==> config.mk <==
export PLATFORM = asap7
export DESIGN_NAME = rejection_sampler
export DESIGN_NICKNAME = d
export VERILOG_FILES = /design/src/rtl/sampler_pkg.sv /design/src/rtl/sampler_lfsr32.sv /design/src/rtl/rejection_sampler.sv
export SDC_FILE = /design/constraint.sdc
export NUM_CORES = 2
export LEC_CHECK = 0
export ABC_AREA = 1
export BUFFER_PORTS_ARGS = -buffer_cell BUFx2_ASAP7_75t_R
export CAP_MARGIN = 20
export CORE_UTILIZATION = 65
export CORNER = BC
export CTS_CLUSTER_DIAMETER = 20
export DETAILED_ROUTE_END_ITERATION = 10
export PLACE_DENSITY = 0.87
export RECOVER_POWER = 100
export SETUP_SLACK_MARGIN = 50.0
export SLEW_MARGIN = 20
export SYNTH_ARGS = -nofsm -noshare
export SYNTH_HDL_FRONTEND = slang
export SYNTH_HIERARCHICAL = 1
export SYNTH_MINIMUM_KEEP_SIZE = 0
export SYNTH_SLANG_ARGS = --single-unit
==> constraint.sdc <==
# times in ps, capacitances in fF
create_clock -name clk -period 590 [get_ports clk]
set_input_delay 29.5 -clock clk [delete_from_list [all_inputs] [get_ports clk]]
set_output_delay 29.5 -clock clk [all_outputs]
set_load 3 [all_outputs]
==> src/rtl/sampler_pkg.sv <==
// rtl/sampler_pkg.sv - shared FSM states, LFSR constants and seed derivation for rejection_sampler
package sampler_pkg;

    typedef enum logic [1:0] {
        S_IDLE,
        S_RUN,
        S_DONE,
        S_TIMEOUT
    } state_t;

    localparam logic [31:0] LFSR_POLY   = 32'h80200003;
    localparam logic [31:0] SEED_SPREAD = 32'h9E3779B9;

    // An all-zero state would lock the LFSR, so it is replaced by 1.
    function automatic logic [31:0] lfsr_seed(input logic [31:0] base, input logic [31:0] idx);
        logic [31:0] s;
        s = base ^ (idx * SEED_SPREAD);
        if (s == 32'h0) begin
            s = 32'h1;
        end
        return s;
    endfunction

endpackage

==> src/rtl/sampler_lfsr32.sv <==
// rtl/sampler_lfsr32.sv - single 32-bit Galois LFSR (right shift) with enable and parameter seed
module sampler_lfsr32 #(
    parameter logic [31:0] SEED = 32'h1
) (
    input  logic        clk,
    input  logic        rst,
    input  logic        en,
    output logic [31:0] state
);
    import sampler_pkg::*;

    always_ff @(posedge clk or posedge rst) begin
        if (rst) begin
            state <= SEED;
        end else if (en) begin
            state <= {1'b0, state[31:1]} ^ (state[0] ? LFSR_POLY : 32'h0);
        end
    end

endmodule

==> src/rtl/rejection_sampler.sv <==
// rtl/rejection_sampler.sv - LFSR candidate generator, accept FIFO and run control; SAMPLER_DEDUP_EN rejects repeats of the last accept
module rejection_sampler #(
    parameter int          VEC_W      = 384,
    parameter int          FIFO_DEPTH = 4,
    parameter int          MAX_TRIES  = 1024,
    parameter logic [31:0] SEED       = 32'h1
) (
    input  logic             clk,
    input  logic             rst,
    input  logic             start,
    input  logic [15:0]      n_samples,
    output logic [VEC_W-1:0] cand,
    input  logic             chk_ok,
    output logic             out_valid,
    input  logic             out_ready,
    output logic [VEC_W-1:0] out_data,
    output logic             busy,
    output logic             done,
    output logic             timeout,
    output logic [31:0]      tries
);
    import sampler_pkg::*;

    localparam int NUM_LFSR = (VEC_W + 31) / 32;
    localparam int AW       = $clog2(FIFO_DEPTH);
    localparam int RW       = $clog2(MAX_TRIES + 1);

    state_t               state, state_nx;
    logic [NUM_LFSR*32-1:0] lfsr_cat;
    logic                 unused_lfsr;
    logic [15:0]          n_lat, acc_cnt;
    logic [RW-1:0]        rej_cnt;
    logic [VEC_W-1:0]     mem [FIFO_DEPTH];
    logic [AW:0]          wr_ptr, rd_ptr;
    logic                 full, start_ok, attempt, dup, accept, reject, pop;

    genvar g;
    generate
        for (g = 0; g < NUM_LFSR; g++) begin : g_lfsr
            sampler_lfsr32 #(
                .SEED(lfsr_seed(SEED, 32'(g)))
            ) u_lfsr (
                .clk  (clk),
                .rst  (rst),
                .en   (attempt),
                .state(lfsr_cat[g*32 +: 32])
            );
        end
    endgenerate

    assign cand        = lfsr_cat[VEC_W-1:0];
    assign unused_lfsr = ^lfsr_cat;

    // Stall uses registered full so a same-cycle pop cannot release it.
    assign full      = (wr_ptr[AW] != rd_ptr[AW]) && (wr_ptr[AW-1:0] == rd_ptr[AW-1:0]);
    assign out_valid = (wr_ptr != rd_ptr);
    assign out_data  = mem[rd_ptr[AW-1:0]];
    assign pop       = out_valid && out_ready;

    assign start_ok = start && (state != S_RUN);
    assign attempt  = (state == S_RUN) && !full;
    assign accept   = attempt && chk_ok && !dup;
    assign reject   = attempt && !accept;

`ifdef SAMPLER_DEDUP_EN
    logic [VEC_W-1:0] last_acc;
    logic             last_vld;

    always_ff @(posedge clk or posedge rst) begin
        if (rst) begin
            last_acc <= '0;
            last_vld <= 1'b0;
        end else if (start_ok) begin
            last_vld <= 1'b0;
        end else if (accept) begin
            last_acc <= cand;
            last_vld <= 1'b1;
        end
    end

    assign dup = last_vld && (cand == last_acc);
`else
    assign dup = 1'b0;
`endif

    always_comb begin
        state_nx = state;
        case (state)
            S_RUN: begin
                if (accept && (acc_cnt + 16'd1 == n_lat)) begin
                    state_nx = S_DONE;
                end else if (reject && (rej_cnt + RW'(1) == RW'(MAX_TRIES))) begin
                    state_nx = S_TIMEOUT;
                end
            end
            default: begin
                if (start) begin
                    state_nx = (n_samples == 16'd0) ? S_DONE : S_RUN;
                end
            end
        endcase
    end

    assign busy    = (state == S_RUN);
    assign done    = (state == S_DONE);
    assign timeout = (state == S_TIMEOUT);

    always_ff @(posedge clk or posedge rst) begin
        if (rst) begin
            state   <= S_IDLE;
            n_lat   <= 16'd0;
            acc_cnt <= 16'd0;
            rej_cnt <= '0;
            tries   <= 32'd0;
            wr_ptr  <= '0;
            rd_ptr  <= '0;
        end else begin
            state <= state_nx;
            if (start_ok) begin
                n_lat   <= n_samples;
                acc_cnt <= 16'd0;
                rej_cnt <= '0;
                tries   <= 32'd0;
            end else begin
                if (attempt && (tries != 32'hFFFF_FFFF)) begin
                    tries <= tries + 32'd1;
                end
                if (accept) begin
                    acc_cnt <= acc_cnt + 16'd1;
                    rej_cnt <= '0;
                end else if (reject) begin
                    rej_cnt <= rej_cnt + RW'(1);
                end
            end
            if (accept) begin
                wr_ptr <= wr_ptr + 1'b1;
            end
            if (pop) begin
                rd_ptr <= rd_ptr + 1'b1;
            end
        end
    end

    always_ff @(posedge clk) begin
        if (accept) begin
            mem[wr_ptr[AW-1:0]] <= cand;
        end
    end

endmodule
==> asap7_excerpts/config.mk <==
# Some lines of asap7/config.mk
# The design's config.mk overrides what is set with ?=.
export DONT_USE_CELLS          = *x1p*_ASAP7* *xp*_ASAP7*
export DONT_USE_CELLS          += SDF* ICG*
export MIN_ROUTING_LAYER       ?= M2
export MIN_CLK_ROUTING_LAYER   ?= M4
export MAX_ROUTING_LAYER       ?= M7
==> asap7_excerpts/tech.lef <==
# Some lines of asap7/lef/asap7_tech_1x_201209.lef
LAYER M2
  TYPE ROUTING ;
  DIRECTION HORIZONTAL ;
  WIDTH 0.018 ;
  PITCH 0.045 0.036 ;
END M2
LAYER M3
  TYPE ROUTING ;
  DIRECTION VERTICAL ;
  PITCH 0.036 ;
  WIDTH 0.018 ;
END M3
LAYER M4
  TYPE ROUTING ;
  DIRECTION HORIZONTAL ;
  PITCH 0.048 ;
  WIDTH 0.024 ;
END M4
LAYER M5
  TYPE ROUTING ;
  DIRECTION VERTICAL ;
  PITCH 0.048 ;
  WIDTH 0.024 ;
END M5
LAYER M6
  TYPE ROUTING ;
  DIRECTION HORIZONTAL ;
  PITCH 0.064 ;
  WIDTH 0.032 ;
END M6
LAYER M7
  TYPE ROUTING ;
  DIRECTION VERTICAL ;
  PITCH 0.064 ;
  WIDTH 0.032 ;
  TYPE ROUTING ;
  DIRECTION VERTICAL ;
END M7
# Some lines of asap7/lef/asap7sc7p5t_28_R_1x_220121a.lef
SITE asap7sc7p5t
  CLASS CORE ;
  SIZE 0.054 BY 0.270 ;
END asap7sc7p5t
==> asap7_excerpts/setRC.tcl <==
# Some lines of asap7/setRC.tcl
# Resistance in kohm and capacitance in fF, per um of wire. Final timing uses extracted values instead.
set_layer_rc -layer M2 -resistance 4.62311E-02 -capacitance 1.84542E-01
set_layer_rc -layer M3 -resistance 3.63251E-02 -capacitance 1.53955E-01
set_layer_rc -layer M4 -resistance 2.03083E-02 -capacitance 1.89434E-01
set_layer_rc -layer M5 -resistance 1.93005E-02 -capacitance 1.71593E-01
set_layer_rc -layer M6 -resistance 1.18619E-02 -capacitance 1.76146E-01
set_layer_rc -layer M7 -resistance 1.25311E-02 -capacitance 1.47030E-01
set_wire_rc -signal -resistance 3.23151E-02 -capacitance 1.73323E-01
set_wire_rc -clock -resistance 5.13971E-02 -capacitance 1.44549E-01
==> asap7_excerpts/cells.lib <==
/* An excerpt, not the whole library; the values are those that the flow read. It holds, for a
   selection of cell families, the type with the most total area after synthesis. Some cells of the
   worst setup path after synthesis are included. Delay tables are given for some arcs of that path.
   The other tables are samples, cut to their first index points. Units and nominal conditions, the
   same in each file, are given once. Everything else is left out. */
/* asap7/lib/NLDM/asap7sc7p5t_AO_RVT_FF_nldm_211120.lib.gz */
library (asap7sc7p5t_AO_RVT_FF_nldm_211120) {
  delay_model : table_lookup;
  capacitive_load_unit (1,ff);
  leakage_power_unit : "1pW";
  time_unit : "1ps";
  voltage_unit : "1V";
  nom_temperature : 0;
  nom_voltage : 0.77;
  operating_conditions (PVT_0P77V_0C) {
    process : 1;
    temperature : 0;
    voltage : 0.77;
  }
  power_lut_template (power_template_7x7_x1) {
    variable_1 : input_transition_time;
    variable_2 : total_output_net_capacitance;
  }
  cell (AO21x1_ASAP7_75t_R) {
    area : 0.08748;
    leakage_power () {
      value : 82.0151;
    }
    pin (Y) {
      direction : output;
      function : "(A1 * A2) + (B)";
      internal_power () {
        related_pin : "B";
        when : "(!A1 * !A2)";
        rise_power (power_template_7x7_x1) {
          index_1 ("5, 10, 20");
          index_2 ("0.72, 1.44, 2.88");
          values ( \
            "0.124563, 0.130423, 0.135505", \
            "0.118582, 0.123404, 0.128664", \
            "0.11508, 0.119451, 0.125006" \
          );
        }
      }
    }
    pin (A1) {
      direction : input;
      capacitance : 0.620008;
    }
    pin (A2) {
      direction : input;
      capacitance : 0.634173;
    }
    pin (B) {
      direction : input;
      capacitance : 0.634463;
    }
  }
}
/* asap7/lib/NLDM/asap7sc7p5t_SIMPLE_RVT_FF_nldm_211120.lib.gz */
library (asap7sc7p5t_SIMPLE_RVT_FF_nldm_250407) {
  lu_table_template (delay_template_7x7) {
    variable_1 : input_net_transition;
    variable_2 : total_output_net_capacitance;
  }
  cell (AND4x1_ASAP7_75t_R) {
    area : 0.10206;
    pin (Y) {
      direction : output;
      function : "(A * B * C * D)";
      timing () {
        related_pin : "A";
        timing_sense : positive_unate;
        timing_type : combinational;
        cell_fall (delay_template_7x7) {
          index_1 ("5, 10, 20, 40, 80, 160, 320");
          index_2 ("0.72, 1.44, 2.88, 5.76, 11.52, 23.04, 46.08");
          values ( \
            "10.3775, 12.2922, 15.7825, 22.5043, 35.8273, 62.4353, 115.646", \
            "12.0153, 13.9315, 17.4311, 24.1612, 37.4919, 64.1225, 117.306", \
            "14.4995, 16.4886, 20.0408, 26.795, 40.1488, 66.7474, 119.944", \
            "17.7807, 19.836, 23.4686, 30.2857, 43.6697, 70.3015, 123.477", \
            "22.0349, 24.2464, 27.9865, 34.8334, 48.2644, 74.9587, 128.177", \
            "27.3759, 29.8636, 33.8554, 40.8572, 54.2406, 80.9213, 134.171", \
            "33.646, 36.5948, 41.126, 48.5159, 62.0608, 88.6818, 141.91" \
          );
        }
      }
    }
    pin (A) {
      direction : input;
      capacitance : 0.65759;
    }
    pin (B) {
      direction : input;
      capacitance : 0.613859;
    }
    pin (C) {
      direction : input;
      capacitance : 0.612111;
    }
    pin (D) {
      direction : input;
      capacitance : 0.630056;
    }
  }
  cell (NAND2x1_ASAP7_75t_R) {
    area : 0.08748;
    cell_leakage_power : 73.0228;
    leakage_power () {
      value : 73.0228;
    }
    pin (Y) {
      direction : output;
      function : "(!A) + (!B)";
    }
    pin (A) {
      direction : input;
      capacitance : 1.07898;
    }
    pin (B) {
      direction : input;
      capacitance : 1.08055;
    }
  }
  cell (NAND2x2_ASAP7_75t_R) {
    area : 0.1458;
    pin (Y) {
      direction : output;
      function : "(!A) + (!B)";
      timing () {
        related_pin : "B";
        timing_sense : negative_unate;
        timing_type : combinational;
        cell_rise (delay_template_7x7) {
          index_1 ("5, 10, 20, 40, 80, 160, 320");
          index_2 ("1.44, 2.88, 5.76, 11.52, 23.04, 46.08, 92.16");
          values ( \
            "6.34255, 8.44249, 12.4331, 20.1678, 35.4578, 65.9191, 126.773", \
            "7.92297, 10.0419, 14.0515, 21.8378, 37.182, 67.673, 128.519", \
            "10.1703, 12.9648, 17.418, 25.23, 40.6147, 71.1516, 132.055", \
            "13.4707, 17.103, 22.9483, 32.1045, 47.5638, 78.1597, 139.102", \
            "18.4065, 23.1983, 30.8732, 42.9056, 61.3501, 92.3147, 153.208", \
            "26.0384, 32.2279, 42.4121, 58.3301, 82.613, 119.963, 181.664", \
            "38.362, 46.5426, 59.8287, 80.7345, 113.105, 162.384, 237.035" \
          );
        }
      }
    }
    pin (A) {
      direction : input;
      capacitance : 2.09909;
    }
    pin (B) {
      direction : input;
      capacitance : 2.22176;
    }
  }
  cell (NOR2x2_ASAP7_75t_R) {
    area : 0.1458;
    pin (Y) {
      direction : output;
      function : "(!A * !B)";
      timing () {
        related_pin : "B";
        timing_sense : negative_unate;
        timing_type : combinational;
        cell_fall (delay_template_7x7) {
          index_1 ("5, 10, 20, 40, 80, 160, 320");
          index_2 ("1.44, 2.88, 5.76, 11.52, 23.04, 46.08, 92.16");
          values ( \
            "5.86813, 7.70801, 11.1926, 17.9782, 31.4243, 58.2218, 111.784", \
            "7.20706, 9.18673, 12.7118, 19.545, 33.0224, 59.8424, 113.377", \
            "8.93499, 11.553, 15.7468, 22.679, 36.2024, 63.0602, 116.682", \
            "11.2469, 14.6501, 20.1329, 28.7236, 42.6161, 69.531, 123.135", \
            "14.3224, 18.793, 26.023, 37.358, 54.6758, 82.4575, 136.105", \
            "18.4472, 24.3319, 33.7411, 48.7668, 71.5415, 106.529, 162.142", \
            "23.7494, 31.6237, 44.0818, 63.6772, 93.9787, 140.067, 210.148" \
          );
        }
      }
    }
    pin (A) {
      direction : input;
      capacitance : 2.10831;
    }
    pin (B) {
      direction : input;
      capacitance : 2.22658;
    }
  }
}
/* asap7/lib/NLDM/asap7sc7p5t_SEQ_RVT_FF_nldm_220123.lib */
library (asap7sc7p5t_SEQ_RVT_FF_nldm_220123) {
  power_lut_template (passive_power_template_7x1) {
    variable_1 : input_transition_time;
  }
  cell (DFFHQNx1_ASAP7_75t_R) {
    area : 0.2916;
    leakage_power () {
      value : 150.698;
    }
    pin (QN) {
      direction : output;
      function : "IQN";
    }
    pin (CLK) {
      direction : input;
      capacitance : 0.52201;
      internal_power () {
        when : "(!D * !QN)";
        fall_power (passive_power_template_7x1) {
          index_1 ("5, 10, 20");
          values ( \
            "0.729938, 0.724046, 0.718802" \
          );
        }
      }
    }
    pin (D) {
      direction : input;
      capacitance : 0.62135;
    }
    ff (IQN,IQNN) {
      clocked_on : "CLK";
      next_state : "!D";
    }
  }
}
==> Cells and area after synthesis, for the excerpt's cell types <==
{ "synth_cell_usage": {"columns": ["cell_type", "count", "area_um2"], "rows": [
  ["DFFHQNx1", 1536, 447.898],
  ["AO21x1", 2585, 226.136],
  ["NAND2x1", 1259, 110.137],
  ["NAND2x2", 17, 2.479],
  ["NOR2x2", 7, 1.021],
  ["AND4x1", 3, 0.306],
  ["types not in the excerpt (29)", 4078, 490.238],
  ["all cells", 9485, 1278.214]
]} }

==> Worst setup path after synthesis, arc by arc <==
No wires, ideal clock.
{ "synth_path_start": {"path_type": "reg2reg", "launch_clk_at_ps": 0.0} }
{ "synth_arcs": {"columns": ["cell_type", "pins", "edge_in_out", "input_transition_ps", "fanout", "load_cap_fF", "arc_delay_ps", "t_out_ps"], "rows": [
  ["DFFASRHQNx1", "CLK -> QN", "rise -> rise", 0.0, 5, 4.44, 50.0, 50.0],
  ["NOR2x1", "A -> Y", "rise -> fall", 36.3, 2, 2.35, 19.2, 69.2],
  ["AND2x4", "A -> Y", "fall -> fall", 22.1, 3, 4.10, 20.7, 89.9],
  ["NAND2x2", "B -> Y", "fall -> rise", 8.9, 4, 5.11, 12.8, 102.7],
  ["NOR2x2", "B -> Y", "rise -> fall", 25.5, 6, 4.17, 14.4, 117.2],
  ["AND4x1", "A -> Y", "fall -> fall", 21.0, 1, 1.33, 16.4, 133.5],
  ["BUFx6f", "A -> Y", "fall -> fall", 9.2, 7, 8.44, 16.0, 149.5],
  ["NAND2x2", "B -> Y", "fall -> rise", 10.6, 3, 3.99, 11.8, 161.3],
  ["NOR2x2", "B -> Y", "rise -> fall", 18.1, 4, 3.90, 12.5, 173.8],
  ["AND2x4", "A -> Y", "fall -> fall", 16.1, 2, 2.17, 17.4, 191.3],
  ["AOI21x1", "A2 -> Y", "fall -> rise", 6.4, 2, 2.65, 12.9, 204.2],
  ["BUFx6f", "A -> Y", "rise -> rise", 22.0, 10, 10.77, 19.9, 224.1],
  ["BUFx3", "A -> Y", "rise -> rise", 14.5, 10, 8.55, 21.4, 245.5],
  ["NAND2x1", "B -> Y", "rise -> fall", 20.2, 1, 1.09, 8.8, 254.3],
  ["AOI21x1", "A2 -> Y", "fall -> rise", 11.3, 1, 0.62, 8.7, 263.0]
]} }
{ "synth_path_end": {"t_arrival_ps": 263.0, "required_time_ps": 574.7, "path_slack_ps": 311.7} }

==> run summary <==
OUTCOME
----------------------------------------------------------------------------
Run status .................................................... complete, but fails checks
Violations in the final reports ............................... max-capacitance violations, max-slew violations

STA
----------------------------------------------------------------------------
Max Fclk ......................................................     1.89 GHz
Setup Viol. Count Final .......................................            0
Hold Slack ....................................................      16.0 ps
Post-route clock period utilization ...........................        0.899
Measured slew at the worst slew-check pin .....................       374 ps
Setup repair after global routing missed its margin ...........        false
Slew Limit Headroom ...........................................       -0.170
Slew Viols, Final .............................................          136
Total count of hold-check failures in the final report ........            0
Setup TNS after final layout ..................................         0 ps
Minimum clock period after layout .............................       530 ps
Clock tree skew after final layout ............................      12.4 ps

GRT
----------------------------------------------------------------------------
Residual overflow from global routing .........................            0
Number of global-route vias before repair .....................        78865
Maximum number of pins on one net before global-route repair ..          139
Wire length of the first global-routing pass ..................     43000 um
Total GRT Usage ...............................................        0.152

CRITICAL PATH
----------------------------------------------------------------------------
Worst reg2reg path depth ......................................           10
Crit path launch type .........................................     register
Worst setup slack for register-to-register paths ..............        60 ps
Required time of the critical path ............................       662 ps
Data arrival, critical path ...................................       602 ps
Destination of the worst register-to-register timing path .....  mem[0][113]
Crit path max fanout ..........................................           36
Worst reg2reg path startpoint .................................     state[1]
Category of the most critical setup path ...................... register to register
Capturing element type of the critical path ...................     register

CLOCK NETWORK
----------------------------------------------------------------------------
Clk Latency, worst-skew pair ..................................        87 ps
Clock buffer count from CTS ...................................           97
Clock root buffer ............................................. BUFx16f_ASAP7_75t_R
Clock-pin transition on the worst setup and hold timing paths .        15 ps
Depth of the CTS H-tree .......................................            3
Maximum buffer depth of the clock tree ........................            3
Clock tree from TritonCTS .....................................        built
Sinks on Clock Net ............................................         2003

YOSYS
----------------------------------------------------------------------------
Largest cells by area after synthesis ......................... DFFHQNx1_ASAP7_75t_R, AO21x1_ASAP7_75t_R, DFFASRHQNx1_ASAP7_75t_R, NAND2x1_ASAP7_75t_R, NOR2x1_ASAP7_75t_R
Top cell types by occurrence after synthesis .................. AO21x1_ASAP7_75t_R, DFFHQNx1_ASAP7_75t_R, NAND2x1_ASAP7_75t_R
Seq cells post-synth ..........................................         2003
Most common flop cell mapped by yosys ......................... DFFHQNx1_ASAP7_75t_R
Synth area leader ............................................. DFFHQNx1_ASAP7_75t_R
Sequential share of the synthesized area ......................        0.489
Number of synthesis warnings ..................................           44
Post-synth top area share .....................................        0.350
Synthesized netlist cell count ................................         9485
Post-synthesis cell type count ................................           35
Netlist area before placement .................................     1280 um2
Most frequent cell after synthesis ............................ AO21x1_ASAP7_75t_R
Synthesized area per cell .....................................    0.135 um2
Fraction of registers with async set/reset ....................        0.233

PLACE
----------------------------------------------------------------------------
HPWL after detailed placement .................................     18600 um
Final GP Congestion ...........................................        0.578
Port Buf Inserts ..............................................          824
DP Cell Count .................................................        10647

ROUTING
----------------------------------------------------------------------------
Via density per instance ......................................         8.01
First DRT Iteration DRCs ......................................         2148
M3 wire length ................................................     14100 um
Number of remaining DRC errors ................................            0
Routed length per instance ....................................      2.58 um
Routed M2 length ..............................................      9140 um
Vias ..........................................................        87476
Number of routed nets with antenna violations .................            0
Final WL ......................................................     28200 um
DR pass1 iterations ...........................................            6
M4 WL post-DR .................................................      4180 um

FLOORPLAN
----------------------------------------------------------------------------
Number of rows created at floorplan ...........................          163
Initial Utilization ...........................................        0.656
Chip Width ....................................................      46.3 um
Total core area ...............................................     1950 um2
IO Count ......................................................          825
Chip Height ...................................................      46.3 um
Die area ......................................................     2150 um2

FINAL LAYOUT
----------------------------------------------------------------------------
Multi-input gate area in the final layout .....................      570 um2
Fin cells .....................................................        10923
Net count of the finished layout ..............................        10451
Number of filler cells placed in the layout ...................         8972
Synth-to-layout area growth ...................................        8.61%
Register area .................................................      625 um2
Final Util ....................................................        0.712
Antenna Diode Count ...........................................            0
Fraction of final layout cells sized beyond drive strength 1 ..        0.216

PWR
----------------------------------------------------------------------------
Maximum ir drop on the vdd rail ...............................     0.0112 V
Power per cell area ........................................... 19500 nW/um2
Leakage dissipation ...........................................       790 nW

JOB
----------------------------------------------------------------------------
Max-cap violations ............................................            2

WORST HOLD PATH
----------------------------------------------------------------------------
Worst min-delay path category ................................. input port to asynchronous set/reset pin

-- sequential cells by signal (all words and copies together) (netlist names) --
| signal | cells |
|---|---|
| state | 2 |
| mem | 1536 |
| rd_ptr | 3 |
| n_lat | 16 |
| tries | 32 |
| acc_cnt | 16 |
| wr_ptr | 3 |
| g_lfsr.u_lfsr/state | 384 |
| rej_cnt | 11 |
-- area by class of cell --
| cell class | instances | share of cell area |
|---|---|---|
| sequential | 2003 | 0.450 |
| multi-input combinational | 6235 | 0.410 |
| timing repair buffer | 1099 | 0.0601 |
| clock buffer | 155 | 0.0365 |
| inverter | 527 | 0.0167 |
| tie | 467 | 0.0147 |
| tap | 408 | 0.00857 |
| clock inverter | 29 | 0.00280 |
-- cells by family after synthesis --
family	synth area share
xor gates and xnor gates	0.00741
DFF	0.489
other	0.000445
AOI/OAI and AO/OA	0.258
and+or+nand+nor	0.180
buffers and inverters	0.0649
-- layer usage --
layer / track usage / vias up
M6: 0.000884 / 2
M7: 0 / -
M3: 0.317 / 6593
M5: 0.0258 / 12
M4: 0.0511 / 712
M1: - / 32419
M2: 0.348 / 47738
-- critical path, cell delays in order (launching register included) --
cell and delay (ps):
DFFASRHQNx1_ASAP7_75t_R 50, INVx1_ASAP7_75t_R 16, NOR2x1_ASAP7_75t_R 13, INVx1_ASAP7_75t_R 44, AOI21x1_ASAP7_75t_R 24, INVx1_ASAP7_75t_R 18
OR4x1_ASAP7_75t_R 119, BUFx2_ASAP7_75t_R 78, BUFx2_ASAP7_75t_R 66, NAND2x1_ASAP7_75t_R 24, OA21x2_ASAP7_75t_R 19
-- stage by stage --
step / total power [W] / cell area (um2) / setup slack, ps
final: 0.0271 / 1390 / 59.7
after global routing: 0.0278 / 1390 / 50.6
after CTS: 0.0271 / 1390 / 119
after detailed placement: 0.0227 / 1330 / 195
after global placement: 0.0225 / 1330 / 199
after floorplan: 0.0209 / 1300 / 312
-- power by group --
part | leakage, nW | internal, W | switching [W]
Sequential | 287 | 0.00851 | 0.00150
Combinational | 449 | 0.00614 | 0.00655
Clock | 53.8 | 0.00258 | 0.00183
-- how the worst max path moves through the flow --
stage                          from            end  slack [ps]  cells after the start
after detailed placement   state[1]      tries[23]         195                     10
after floorplan            tries[0]      tries[31]         312                     14
after CTS                 rd_ptr[0]  out_data[340]         119                      8
after global routing       state[1]    mem[2][111]          51                      9
after global placement     state[1]      tries[23]         199                     10
final                      state[1]    mem[0][113]          60                     10
-- cells in the final DEF, fill, tap and decap left out, types with 18 or more instances in the layout --
master / instances
AO21x2_ASAP7_75t_R: 120
DFFASRHQNx1_ASAP7_75t_R: 467
AO21x1_ASAP7_75t_R: 2585
BUFx24_ASAP7_75t_R: 96
INVx3_ASAP7_75t_R: 18
DFFHQNx1_ASAP7_75t_R: 1536
OAI21x1_ASAP7_75t_R: 62
BUFx2_ASAP7_75t_R: 1079
XNOR2x2_ASAP7_75t_R: 27
XOR2x2_ASAP7_75t_R: 19
TIEHIx1_ASAP7_75t_R: 467
AND2x2_ASAP7_75t_R: 19
INVx1_ASAP7_75t_R: 522
AOI21x1_ASAP7_75t_R: 26
AND3x1_ASAP7_75t_R: 41
OA21x2_ASAP7_75t_R: 776
NAND2x1_ASAP7_75t_R: 1262
NOR2x1_ASAP7_75t_R: 1200
-- timing repair --
| action | 4_1_cts | 5_1_grt |
|---|---|---|
| gates resized for setup | 0 | 0 |
| setup buffers | 0 | 0 |
| hold buffers | 84 | 0 |
| endpoints found under the hold margin | 41 | 0 |
| setup endpoints to repair | 0 | 0 |
Note: power is estimated with default switching activity, not from simulation.
